--- config.mk ---
export PLATFORM = ihp-sg13g2
export DESIGN_NAME = game_sequencer
export DESIGN_NICKNAME = d
export VERILOG_FILES = /design/src/rtl/game_pkg.sv /design/src/rtl/game_lfsr.sv /design/src/rtl/game_sequencer.sv
export SDC_FILE = /design/constraint.sdc
export NUM_CORES = 1
export LEC_CHECK = 0
export BUFFER_PORTS_ARGS = -buffer_cell sg13g2_buf_2
export CAP_MARGIN = 5
export CELL_PAD_IN_SITES_DETAIL_PLACEMENT = 0
export CELL_PAD_IN_SITES_GLOBAL_PLACEMENT = 2
export CORE_MARGIN = 20
export CORE_UTILIZATION = 37
export DETAILED_ROUTE_END_ITERATION = 8
export GPL_TIMING_DRIVEN = 1
export PLACE_DENSITY = 0.84
export SYNTH_ARGS = -nofsm -noshare
export SYNTH_HDL_FRONTEND = slang
export SYNTH_HIERARCHICAL = 1
export SYNTH_SLANG_ARGS = --single-unit
--- constraint.sdc ---
create_clock -name clk -period 1.64 [get_ports clk]
set_clock_uncertainty 0.2 [all_clocks]
set_input_delay 0.246 -clock clk [delete_from_list [all_inputs] [get_ports clk]]
set_output_delay 0.246 -clock clk [all_outputs]
set_load 0.02 [all_outputs]
--- src/rtl/game_pkg.sv ---
// game_pkg: shared state type, width helpers, LFSR taps and default durations for game_sequencer.
package game_pkg;
  typedef enum logic [2:0] {S_IDLE, S_SHOW, S_ARM, S_WIN, S_LOSE} state_t;
  localparam int DEF_CODE_W = 5;
  localparam int DEF_SHOW_S = 5;
  localparam int DEF_LIMIT_S = 20;
  localparam int DEF_LEVEL_STEP_S = 2;
  localparam int DEF_MIN_S = 6;
  localparam int DEF_PENALTY_S = 3;
  localparam int DEF_HOLD_S = 3;
  localparam int DEF_MAX_LEVEL = 7;
  function automatic int sec_width(input int a, input int b, input int c);
    int m;
    m = a > b ? a : b;
    m = m > c ? m : c;
    return m < 1 ? 1 : $clog2(m + 1);
  endfunction
  function automatic int lvl_width(input int m);
    return m < 1 ? 1 : $clog2(m + 1);
  endfunction
  // Arm window for a level, clamped to the floor without ever going negative.
  function automatic int arm_secs(input int lvl, input int limit, input int step, input int floor_s);
    int red;
    red = lvl * step;
    return (red >= limit || limit - red < floor_s) ? floor_s : limit - red;
  endfunction
  // Fibonacci feedback masks of primitive polynomials, bit n-1 set for tap n.
  function automatic logic [15:0] lfsr_taps(input int w);
    case (w)
      2: return 16'h0003;
      3: return 16'h0006;
      4: return 16'h000C;
      5: return 16'h0014;
      6: return 16'h0030;
      7: return 16'h0060;
      8: return 16'h00B8;
      9: return 16'h0110;
      10: return 16'h0240;
      11: return 16'h0500;
      12: return 16'h0829;
      13: return 16'h100D;
      14: return 16'h2015;
      15: return 16'h6000;
      default: return 16'hD008;
    endcase
  endfunction
endpackage

--- src/rtl/game_lfsr.sv ---
// game_lfsr: free-running maximal-length Fibonacci LFSR, never reaches zero from a nonzero seed.
module game_lfsr import game_pkg::*; #(
  parameter int WIDTH = 5,
  parameter logic [WIDTH-1:0] SEED = 'h1
) (
  input  logic             clk,
  input  logic             rst_p,
  output logic [WIDTH-1:0] value
);
  localparam logic [WIDTH-1:0] TAPS = WIDTH'(lfsr_taps(WIDTH));
  logic [WIDTH-1:0] r_q;
  always_ff @(posedge clk) begin
    if (rst_p) r_q <= SEED;
    else r_q <= {r_q[WIDTH-2:0], ^(r_q & TAPS)};
  end
  assign value = r_q;
endmodule

--- src/rtl/game_sequencer.sv ---
// game_sequencer: show/arm/result flow controller with countdown, penalty and difficulty levels.
// Define GAME_SEQ_AUTO_RESTART_EN to start the next round directly when the result hold expires.
module game_sequencer import game_pkg::*; #(
  parameter int CODE_W = DEF_CODE_W,
  parameter int SHOW_S = DEF_SHOW_S,
  parameter int LIMIT_S = DEF_LIMIT_S,
  parameter int LEVEL_STEP_S = DEF_LEVEL_STEP_S,
  parameter int MIN_S = DEF_MIN_S,
  parameter int PENALTY_S = DEF_PENALTY_S,
  parameter int HOLD_S = DEF_HOLD_S,
  parameter int MAX_LEVEL = DEF_MAX_LEVEL,
  parameter logic [CODE_W-1:0] SEED = 'h1,
  localparam int SEC_W = sec_width(SHOW_S, LIMIT_S, HOLD_S),
  localparam int LVL_W = lvl_width(MAX_LEVEL)
) (
  input  logic              clk,
  input  logic              rst_p,
  input  logic              enable,
  input  logic              start_btn,
  input  logic              tick,
  input  logic              entry_valid,
  input  logic              entry_ok,
  output logic [CODE_W-1:0] code,
  output logic              show_en,
  output logic              bomb_en,
  output logic              input_en,
  output logic              timer_en,
  output logic [SEC_W-1:0]  secs_left,
  output logic [LVL_W-1:0]  level,
  output logic              success,
  output logic              fail,
  output logic              sub_rst
);
  localparam logic [SEC_W-1:0] SHOW_T = SEC_W'(SHOW_S);
  localparam logic [SEC_W-1:0] HOLD_T = SEC_W'(HOLD_S);
  localparam logic [SEC_W-1:0] ONE_S = SEC_W'(1);
  localparam logic [LVL_W-1:0] LVL_MAX = LVL_W'(MAX_LEVEL);
  state_t r_state, w_next;
  logic [SEC_W-1:0] r_secs, w_secs, w_arm;
  logic [LVL_W-1:0] r_level, w_level;
  logic [CODE_W-1:0] r_code, w_lfsr;
  logic r_sub_rst, r_start_q, r_en_q, w_load, w_start_edge;
  int w_dec;
  game_lfsr #(.WIDTH(CODE_W), .SEED(SEED)) u_lfsr (.clk(clk), .rst_p(rst_p), .value(w_lfsr));
  assign w_start_edge = start_btn & ~r_start_q;
  assign w_arm = SEC_W'(arm_secs(int'(r_level), LIMIT_S, LEVEL_STEP_S, MIN_S));
  always_ff @(posedge clk) begin
    if (rst_p) begin
      r_state <= S_IDLE;
      r_secs <= '0;
      r_level <= '0;
      r_code <= '0;
      r_sub_rst <= 1'b0;
      r_start_q <= 1'b0;
      r_en_q <= 1'b0;
    end else begin
      r_state <= w_next;
      r_secs <= w_secs;
      r_level <= w_level;
      r_code <= w_load ? w_lfsr : r_code;
      r_sub_rst <= w_load | (r_en_q & ~enable);
      r_start_q <= start_btn;
      r_en_q <= enable;
    end
  end
  // Correct entry wins over a same-cycle tick; a wrong entry stacks with it.
  always_comb begin
    w_next = r_state;
    w_secs = r_secs;
    w_level = r_level;
    w_load = 1'b0;
    w_dec = (entry_valid ? PENALTY_S : 0) + (tick ? 1 : 0);
    if (!enable) begin
      w_next = S_IDLE;
      w_secs = '0;
      w_level = '0;
    end else begin
      case (r_state)
        S_IDLE: if (w_start_edge) begin
          w_next = S_SHOW;
          w_secs = SHOW_T;
          w_load = 1'b1;
        end
        S_SHOW: if (tick) begin
          w_next = r_secs == ONE_S ? S_ARM : S_SHOW;
          w_secs = r_secs == ONE_S ? w_arm : r_secs - ONE_S;
        end
        S_ARM: if (entry_valid && entry_ok) begin
          w_next = S_WIN;
          w_secs = HOLD_T;
          w_level = r_level == LVL_MAX ? r_level : r_level + LVL_W'(1);
        end else if (int'(r_secs) <= w_dec) begin
          w_next = S_LOSE;
          w_secs = HOLD_T;
        end else w_secs = SEC_W'(int'(r_secs) - w_dec);
        default: if (tick) begin
          if (r_secs == ONE_S) begin
            w_level = r_state == S_LOSE ? '0 : r_level;
`ifdef GAME_SEQ_AUTO_RESTART_EN
            w_next = S_SHOW;
            w_secs = SHOW_T;
            w_load = 1'b1;
`else
            w_next = S_IDLE;
            w_secs = '0;
`endif
          end else w_secs = r_secs - ONE_S;
        end
      endcase
    end
  end
  always_comb begin
    show_en = r_state == S_SHOW;
    bomb_en = r_state == S_SHOW || r_state == S_ARM;
    input_en = r_state == S_ARM;
    timer_en = r_state == S_ARM;
    success = r_state == S_WIN;
    fail = r_state == S_LOSE;
  end
  assign code = r_code;
  assign secs_left = r_secs;
  assign level = r_level;
  assign sub_rst = r_sub_rst;
endmodule

==> results of run 1 <==
power groups by stage:
stage               Combinational (uW)  Sequential (uW)  Clock [uW]
floorplan                          188              852           0
global placement                   235              852           0
detailed placement                 234              853           0
CTS                                236              842         249
global route                       260              845         263
finish                             236              843         236
state kept, by name, summed over array words and instances, names as in the netlist:
register	count
r_en_q	1
r_state	3
sub_rst	1
r_start_q	1
u_lfsr/value	5
code	5
secs_left	5
level	3
through the flow:
stage	hold WS (ns)	setup WS (ns)
3_3_place_gp	0.0581	0.183
3_5_place_dp	0.0694	0.156
6_report	0.0143	0.0931
2_1_floorplan	0.0532	0.289
5_1_grt	0.0141	0.00972
4_1_cts	0.0101	0.0775
Yosys cell counts (5+ instances only):
cell type   n  share of area, %
a21oi_1    10               3.3
a221oi_1    6               3.2
a22oi_1     8               3.2
and2_1      5               1.7
dfrbpq_1   24                43
inv_1       9               1.8
mux2_1      5               3.3
nand2_1    12               3.2
nand2b_1    6               2.0
nor2_1     12               3.2
nor2b_1    14               4.6
nor3_1     10               3.3
o21ai_1    12               4.0
routing by layer:
| metal | vias to the layer above | share of wire [%] | routed length [um] | GRT usage (%) |
|---|---|---|---|---|
| Metal3 | 14 | 45 | 2320 | 7.48 |
| Metal5 | - | 0 | 0 | 0 |
| Metal4 | 0 | 1.1 | 59 | 0 |
| Metal2 | 573 | 54 | 2780 | 11.4 |
| Metal1 | 710 | - | - | - |
worst paths after layout:
path | start | to | cells after the start | slack [ns]
setup / recovery | r_state[2] | bomb_en | 5 | 0.09
hold / removal | start_btn | r_start_q | 2 | 0.01
setup reg to reg | secs_left[3] | r_state[0] | 6 | 0.18
hold reg to reg | u_lfsr/value[1] | u_lfsr/value[2] | 1 | 0.08
cells in the final DEF, fill, tap and decap left out, drive strengths merged, types with 2 or more instances in the layout:
| master | synthesis | routed |
|---|---|---|
| a21o | 2 | 2 |
| a21oi | 11 | 11 |
| a221oi | 6 | 6 |
| a22oi | 8 | 8 |
| and2 | 5 | 5 |
| and3 | 3 | 3 |
| buf | 11 | 43 |
| dfrbpq | 24 | 24 |
| inv | 9 | 9 |
| mux2 | 5 | 5 |
| nand2 | 12 | 12 |
| nand2b | 8 | 8 |
| nand3 | 4 | 4 |
| nand3b | 2 | 2 |
| nand4 | 2 | 2 |
| nor2 | 13 | 13 |
| nor2b | 14 | 14 |
| nor3 | 11 | 11 |
| o21ai | 12 | 12 |
| or2 | 3 | 3 |
| tiehi | 2 | 24 |
| xnor2 | 4 | 4 |
worst reg2reg max path, stage delays in order (launching register included):
cell and delay, ns:
dfrbpq_1 0.27, buf_1 0.15, nor2_1 0.09, a221oi_1 0.28
nand2b_2 0.19, nand2_1 0.07, a21oi_2 0.07
kinds of logic (layout without fill, tap and decap cells):
family,count (synthesis),count (layout),synth area share [%]
AND/OR/NAND/NOR,80,80,27.4
buffers and inverters,20,52,8.14
flip-flops,24,24,42.9
other,2,24,0.530
multiplexers,5,5,3.31
AO/OA/AOI/OAI,39,39,15.1
XOR/XNOR,5,5,2.65
layout make-up:
| cell class | count | share of cell area (%) |
|---|---|---|
| tie cells | 24 | 5.58 |
| flip-flops and latches | 24 | 37.7 |
| inverters | 9 | 1.57 |
| repair buffers | 38 | 10.3 |
| clock buffers | 5 | 2.32 |
| multi-input cells | 129 | 42.5 |
==> flow_summary_export.csv, run 1 <==
group,metric,value,unit
status,outcome,"completed",
timing,finalCriticalPeriod,1.55,ns
route,postRouteAntennaNets,0,
timing,relSlewSlack,89.0,%
die,nWellTaps,0,
clock_tree,cts_tree,"built",
setup_path,crit_type,"register to output pin",
die,coreArea,7150,um^2
layout,final_util,43.7,%
setup_path,path_buf_inv,2,
synth,synthFlopType,"dfrbpq_1",
place,dpl-instance-area,3050,um^2
clock_tree,cts_setup_buffers,0,
pwr,p_int,1030,uW
timing,hold_viol,0,
route,firstDrtPassIters,4,
timing,post-route-period-util,94.3,%
pwr,total_power,1320,uW
pwr,p_leak,0.261,uW
synth,synthCells,175,
clock_tree,numCtsBuffers,5,
layout,drive_gt1_share,17.0,%
synth,seq_area_frac_synth,42.9,%
pwr,pwr-share-seq,64.1,%
setup_path,crit_path_max_fanout,6,
pwr,pwr-share-comb,18.0,%
place,dpl.cell_count,224,
die,ioPinCount,27,
setup_path,crit_chain,"nor2_2 -> nand2_1 -> inv_1 -> or2_1 -> buf_2",
place,gp_congestion,0.483,
route,vias,1297,
timing,fmax,646,MHz
hold_path,worstHoldPathType,"input pin to register",
layout,ff_latch_area,1180,um^2
clock_tree,cts_resized,0,
setup_path,end_kind,"output pin",
route,wl_per_cell,22.5,um
clock_tree,insertion_delay,0.19,ns
timing,drv_slew,0,
grt,grt_pass1_vias,1372,
job,cap_violations,0,
grt,grt_max_degree,9,
synth,synth.distinct_cells,35,
pwr,p_sw_share,21.5,%
clock_tree,cts_sinks,24,
route,drtIter0Drc,32,
synth,synth-seq-cells,24,
grt,antenna_found_initial,0,
layout,final_cell_area,3120,um^2
grt,grt-ovfl-total,0,
grt,track_usage,4.61,%
synth,syn-cell-area,2740,um^2
grt,grt_pass1_wl,8230,um
setup_path,cp_top_family,"simple AND/OR/NAND/NOR gates",
clock_tree,holdBufCountCts,0,
place,port-buffer-count,26,
route,vias_per_cell,5.66,
die,die_w,126,um
die,fp.dieArea,15900,um^2
route,drc,0,
pwr,p_sw,283,uW
timing,tightest_slew,0.277,ns
timing,drv_fanout,0,
die,die_h,126,um
place,place_hpwl,4220,um
setup_path,worstPathRequired,1.19,ns
layout,diodes,0,
clock_tree,clock-root-buffer,"buf_4",
die,row_count,22,
timing,rsz0062_at_grt,"no",
pwr,pwr-share-clk,18.0,%
timing,setup_viol,0,
clock_tree,clk_path_buf_depth,2,
setup_path,slowest_stage,"dfrbpq_1",
pwr,vdd_drop_max,0.00243,V
route,drt-total-wl,5160,um
setup_path,cp-start-kind,"register",
synth,syn_area_per_cell,15.7,um^2
setup_path,cp.arrival,1.10,ns
layout,filler_cell_count,458,
setup_path,critPathMaxStageDelay,0.22,ns
layout,fin_cells,229,
clock_tree,clk_pin_slew_worst_paths,0.04,ns
layout,nNetsFinal,238,
pwr,powerDensity,421,nW/um^2
die,start_util,38.4,%
clock_tree,htreeDepth,2,
layout,area_growth,13.9,%
layout,multi_input_area,1330,um^2
timing,tns,0,ns
synth,synth_warnings,4,
(Power assumes the default switching activity.)
==> run 2, diff against run 1 <==
--- a/config.mk
+++ b/config.mk
@@ -11,9 +11,11 @@
 export CELL_PAD_IN_SITES_GLOBAL_PLACEMENT = 2
 export CORE_MARGIN = 20
 export CORE_UTILIZATION = 37
+export CTS_BUF_LIST = sg13g2_buf_4 sg13g2_buf_8 sg13g2_buf_16
 export DETAILED_ROUTE_END_ITERATION = 8
 export GPL_TIMING_DRIVEN = 1
 export PLACE_DENSITY = 0.84
+export RECOVER_POWER = 25
 export SYNTH_ARGS = -nofsm -noshare
 export SYNTH_HDL_FRONTEND = slang
 export SYNTH_HIERARCHICAL = 1
==> flow_summary_export.csv, run 2 (synthesis results as in run 1) <==
group,metric,value,unit
layout,fin_cells,229,
pwr,powerDensity,422,nW/um^2
clock_tree,insertion_delay,0.19,ns
die,coreArea,7150,um^2
die,row_count,22,
clock_tree,clk_path_buf_depth,2,
die,start_util,38.4,%
timing,hold_viol,0,
pwr,vdd_drop_max,0.00244,V
pwr,p_leak,0.260,uW
route,wl_per_cell,22.4,um
grt,grt_pass1_wl,8230,um
setup_path,end_kind,"output pin",
layout,final_cell_mix,"dfrbpq_1, tiehi, buf_2, buf_1, nor2b_1",
pwr,total_power,1310,uW
status,outcome,"completed",
place,place_hpwl,4220,um
layout,filler_cell_count,460,
setup_path,worstPathRequired,1.19,ns
layout,drive_gt1_share,15.3,%
clock_tree,cts_sinks,24,
setup_path,crit_end,"bomb_en",
grt,track_usage,4.61,%
setup_path,cp_top_family,"simple AND/OR/NAND/NOR gates",
setup_path,startpoint,"r_state[2]",
die,nWellTaps,0,
grt,grt-ovfl-total,0,
timing,drv_fanout,0,
clock_tree,htreeDepth,2,
grt,grt_pass1_vias,1372,
setup_path,slowest_stage,"dfrbpq_1",
setup_path,rr_startpoint,"secs_left[3]",
route,vias,1292,
clock_tree,clk_pin_slew_worst_paths,0.04,ns
timing,post-route-period-util,94.1,%
setup_path,cp.arrival,1.10,ns
clock_tree,holdBufCountCts,0,
setup_path,cp-start-kind,"register",
layout,multi_input_area,1330,um^2
clock_tree,numCtsBuffers,5,
timing,tightest_slew,0.279,ns
clock_tree,cts_setup_buffers,0,
timing,relSlewSlack,88.9,%
place,dpl.cell_count,224,
setup_path,critPathMaxStageDelay,0.22,ns
setup_path,reg2reg_depth,6,
die,die_w,126,um
clock_tree,cts_tree,"built",
die,fp.dieArea,15900,um^2
place,gp_congestion,0.483,
timing,rsz0062_at_grt,"no",
hold_path,worstHoldPathType,"input pin to register",
route,drt-total-wl,5140,um
grt,antenna_found_initial,0,
clock_tree,cts_resized,0,
timing,fmax,648,MHz
route,firstDrtPassIters,4,
clock_tree,clock-root-buffer,"buf_4",
hold_path,whs_path_depth,2,
route,vias_per_cell,5.64,
timing,drv_slew,0,
setup_path,crit_chain,"nor2_2 -> nand2_1 -> inv_1 -> or2_1 -> buf_2",
setup_path,r2r-end,"r_state[0]",
layout,nNetsFinal,238,
layout,area_growth,13.6,%
route,postRouteAntennaNets,0,
setup_path,crit_type,"register to output pin",
timing,finalCriticalPeriod,1.54,ns
setup_path,path_buf_inv,2,
grt,grt_max_degree,9,
setup_path,rrSetupSlack,0.18,ns
place,port-buffer-count,26,
route,drtIter0Drc,28,
job,cap_violations,0,
layout,ff_latch_area,1180,um^2
die,ioPinCount,27,
route,drc,0,
setup_path,cp.depth,5,
layout,diodes,0,
timing,setup_viol,0,
timing,tns,0,ns
setup_path,crit_path_max_fanout,6,
die,die_h,126,um
[run 2: power by group]
| group | switching (uW) | internal [uW] | total [uW] |
|---|---|---|---|
| combinational | 140 | 94.4 | 235 |
| sequential | 18.7 | 824 | 843 |
| clock | 123 | 112 | 236 |
[run 2: layer usage]
layer / wire length (um) / up-vias / global-route usage [%] / part of all wire, %
Metal3: 2320 / 12 / 7.48 / 45
Metal4: 53 / 0 / 0 / 1.0
Metal5: 0 / - / 0 / 0
Metal2: 2770 / 570 / 11.4 / 54
Metal1: - / 710 / - / -
[run 2: area by class of cell]
cell class              count  area share [%]
inverters                   9            1.57
repair buffers             38            10.1
tie cells                  24            5.59
multi-input cells         129            42.6
clock buffers               5            2.33
flip-flops and latches     24            37.7
[run 2: worst min path at each step]
stage,startpoint,end
after floorplan,u_lfsr/value[0],u_lfsr/value[1]
after global placement,u_lfsr/value[1],u_lfsr/value[2]
after detailed placement,u_lfsr/value[0],u_lfsr/value[1]
after CTS,start_btn,r_start_q
after global routing,start_btn,r_start_q
final,start_btn,r_start_q
[run 2: per-stage QoR]
stage                     setup WS (ns)  util, %  hold WS, ns  instance area, um^2
after detailed placement          0.156     42.7       0.0694                 3050
after floorplan                   0.289        -       0.0532                 2900
after global placement            0.183     42.7       0.0581                 3050
after global routing            0.00972     43.6       0.0141                 3120
final                            0.0965     43.6       0.0145                 3120
after CTS                        0.0775     43.7       0.0101                 3120
==> run 3, diff against run 2 <==
--- a/config.mk
+++ b/config.mk
@@ -14,7 +14,7 @@
 export CTS_BUF_LIST = sg13g2_buf_4 sg13g2_buf_8 sg13g2_buf_16
 export DETAILED_ROUTE_END_ITERATION = 8
 export GPL_TIMING_DRIVEN = 1
-export PLACE_DENSITY = 0.84
+export PLACE_DENSITY = 0.83
 export RECOVER_POWER = 25
 export SYNTH_ARGS = -nofsm -noshare
 export SYNTH_HDL_FRONTEND = slang
==> flow_summary_export.csv, run 3 (synthesis results as in run 1) <==
group,metric,value,unit
timing,fmax,678,MHz
layout,multi_input_area,1330,um^2
die,die_w,126,um
timing,tightest_slew,0.307,ns
setup_path,crit_type,"register to output pin",
grt,grt_pass1_wl,8170,um
hold_path,worstHoldPathType,"register to register",
die,die_h,126,um
clock_tree,htreeDepth,2,
grt,use_metal2,11.6,%
route,firstDrtPassIters,4,
grt,grt_pass1_vias,1333,
die,coreArea,7150,um^2
layout,filler_cell_count,471,
status,outcome,"completed",
clock_tree,clock-root-buffer,"buf_4",
timing,hold_viol,0,
clock_tree,cts_tree,"built",
setup_path,worstPathRequired,1.19,ns
timing,relSlewSlack,87.7,%
job,cap_violations,0,
grt,antenna_found_initial,0,
layout,final_cell_mix,"dfrbpq_1, tiehi, buf_1, buf_2, nor2b_1",
clock_tree,insertion_delay,0.20,ns
clock_tree,cts_sinks,24,
setup_path,critPathMaxStageDelay,0.23,ns
route,drtIter0Drc,42,
setup_path,end_kind,"output pin",
grt,grt_util_metal4,0.0901,%
timing,drv_fanout,0,
clock_tree,numCtsBuffers,5,
setup_path,cp.arrival,1.03,ns
timing,drv_slew,0,
layout,diodes,0,
timing,tns,0,ns
setup_path,crit_chain,"nor2_2 -> nand2_2 -> inv_1 -> or2_1 -> buf_2",
die,start_util,38.4,%
timing,rsz0062_at_grt,"no",
pwr,p_leak,0.256,uW
die,ioPinCount,27,
pwr,total_power,1320,uW
clock_tree,cts_setup_buffers,0,
route,vias,1313,
die,fp.dieArea,15900,um^2
grt,grt_max_degree,9,
place,place_hpwl,4240,um
grt,track_usage,4.67,%
pwr,vdd_drop_max,0.00277,V
clock_tree,clk_path_buf_depth,2,
clock_tree,clk_pin_slew_worst_paths,0.05,ns
route,vias_per_cell,5.68,
timing,setup_viol,0,
timing,post-route-period-util,89.9,%
route,wl_per_cell,22.9,um
layout,nNetsFinal,240,
route,postRouteAntennaNets,0,
setup_path,path_buf_inv,2,
layout,drive_gt1_share,13.0,%
timing,finalCriticalPeriod,1.47,ns
setup_path,slowest_stage,"dfrbpq_1",
layout,area_growth,14.6,%
route,drt-total-wl,5290,um
setup_path,cp_top_family,"simple AND/OR/NAND/NOR gates",
grt,busiest_layer,"Metal2",
die,nWellTaps,0,
die,row_count,22,
setup_path,crit_path_max_fanout,6,
route,drc,0,
place,dpl-instance-area,3050,um^2
layout,final_cell_area,3140,um^2
grt,grt_use_metal3,7.50,%
pwr,powerDensity,421,nW/um^2
grt,grt-ovfl-total,0,
setup_path,cp-start-kind,"register",
place,port-buffer-count,26,
place,gp_congestion,0.494,
layout,ff_latch_area,1180,um^2
layout,final_util,44.0,%
## run 3: cell types whose count changed in the layout (fill, tap and decap cells not counted), sizes merged
cell,delta
dlygate4sd3,+2
## run 3: worst paths after layout
kind              cells after the start               to            start  slack [ns]
setup reg to reg                      6       r_state[0]     secs_left[2]        0.22
hold reg to reg                       1  u_lfsr/value[2]  u_lfsr/value[1]        0.07
setup / recovery                      5          bomb_en       r_state[0]        0.17
hold / removal                        1  u_lfsr/value[2]  u_lfsr/value[1]        0.07
## run 3: through the flow
step	worst slack, ns	hold slack, ns	cells
after floorplan	0.289	0.0532	197
after global placement	0.188	0.0588	224
after detailed placement	0.196	0.0670	224
after CTS	0.0787	0.00944	230
after global routing	0.0745	0.0725	231
final	0.166	0.0682	231
## run 3: metal layers
| metal | part of all wire [%] | wire (um) | vias up |
|---|---|---|---|
| Metal1 | - | - | 715 |
| Metal2 | 54 | 2850 | 582 |
| Metal3 | 45 | 2370 | 16 |
| Metal4 | 1.3 | 68 | 0 |
| Metal5 | 0 | 0 | - |
## run 3: report_power, final
part | switching (uW) | internal, uW
Combinational | 146 | 96.3
Clock | 128 | 113
Sequential | 15.8 | 824
## run 3: area by class of cell
type | instances | area share (%)
inverters | 9 | 1.56
flip-flops and latches | 24 | 37.4
multi-input cells | 129 | 42.4
repair buffers | 40 | 10.7
tie cells | 24 | 5.55
clock buffers | 5 | 2.31
## run 3: repair_timing
| action | 4_1_cts | 5_1_grt |
|---|---|---|
| hold buffers | 1 | 1 |
| endpoints found under the hold margin | 1 | 1 |
| resized for setup | 0 | 1 |
| setup endpoints to repair | 0 | 1 |
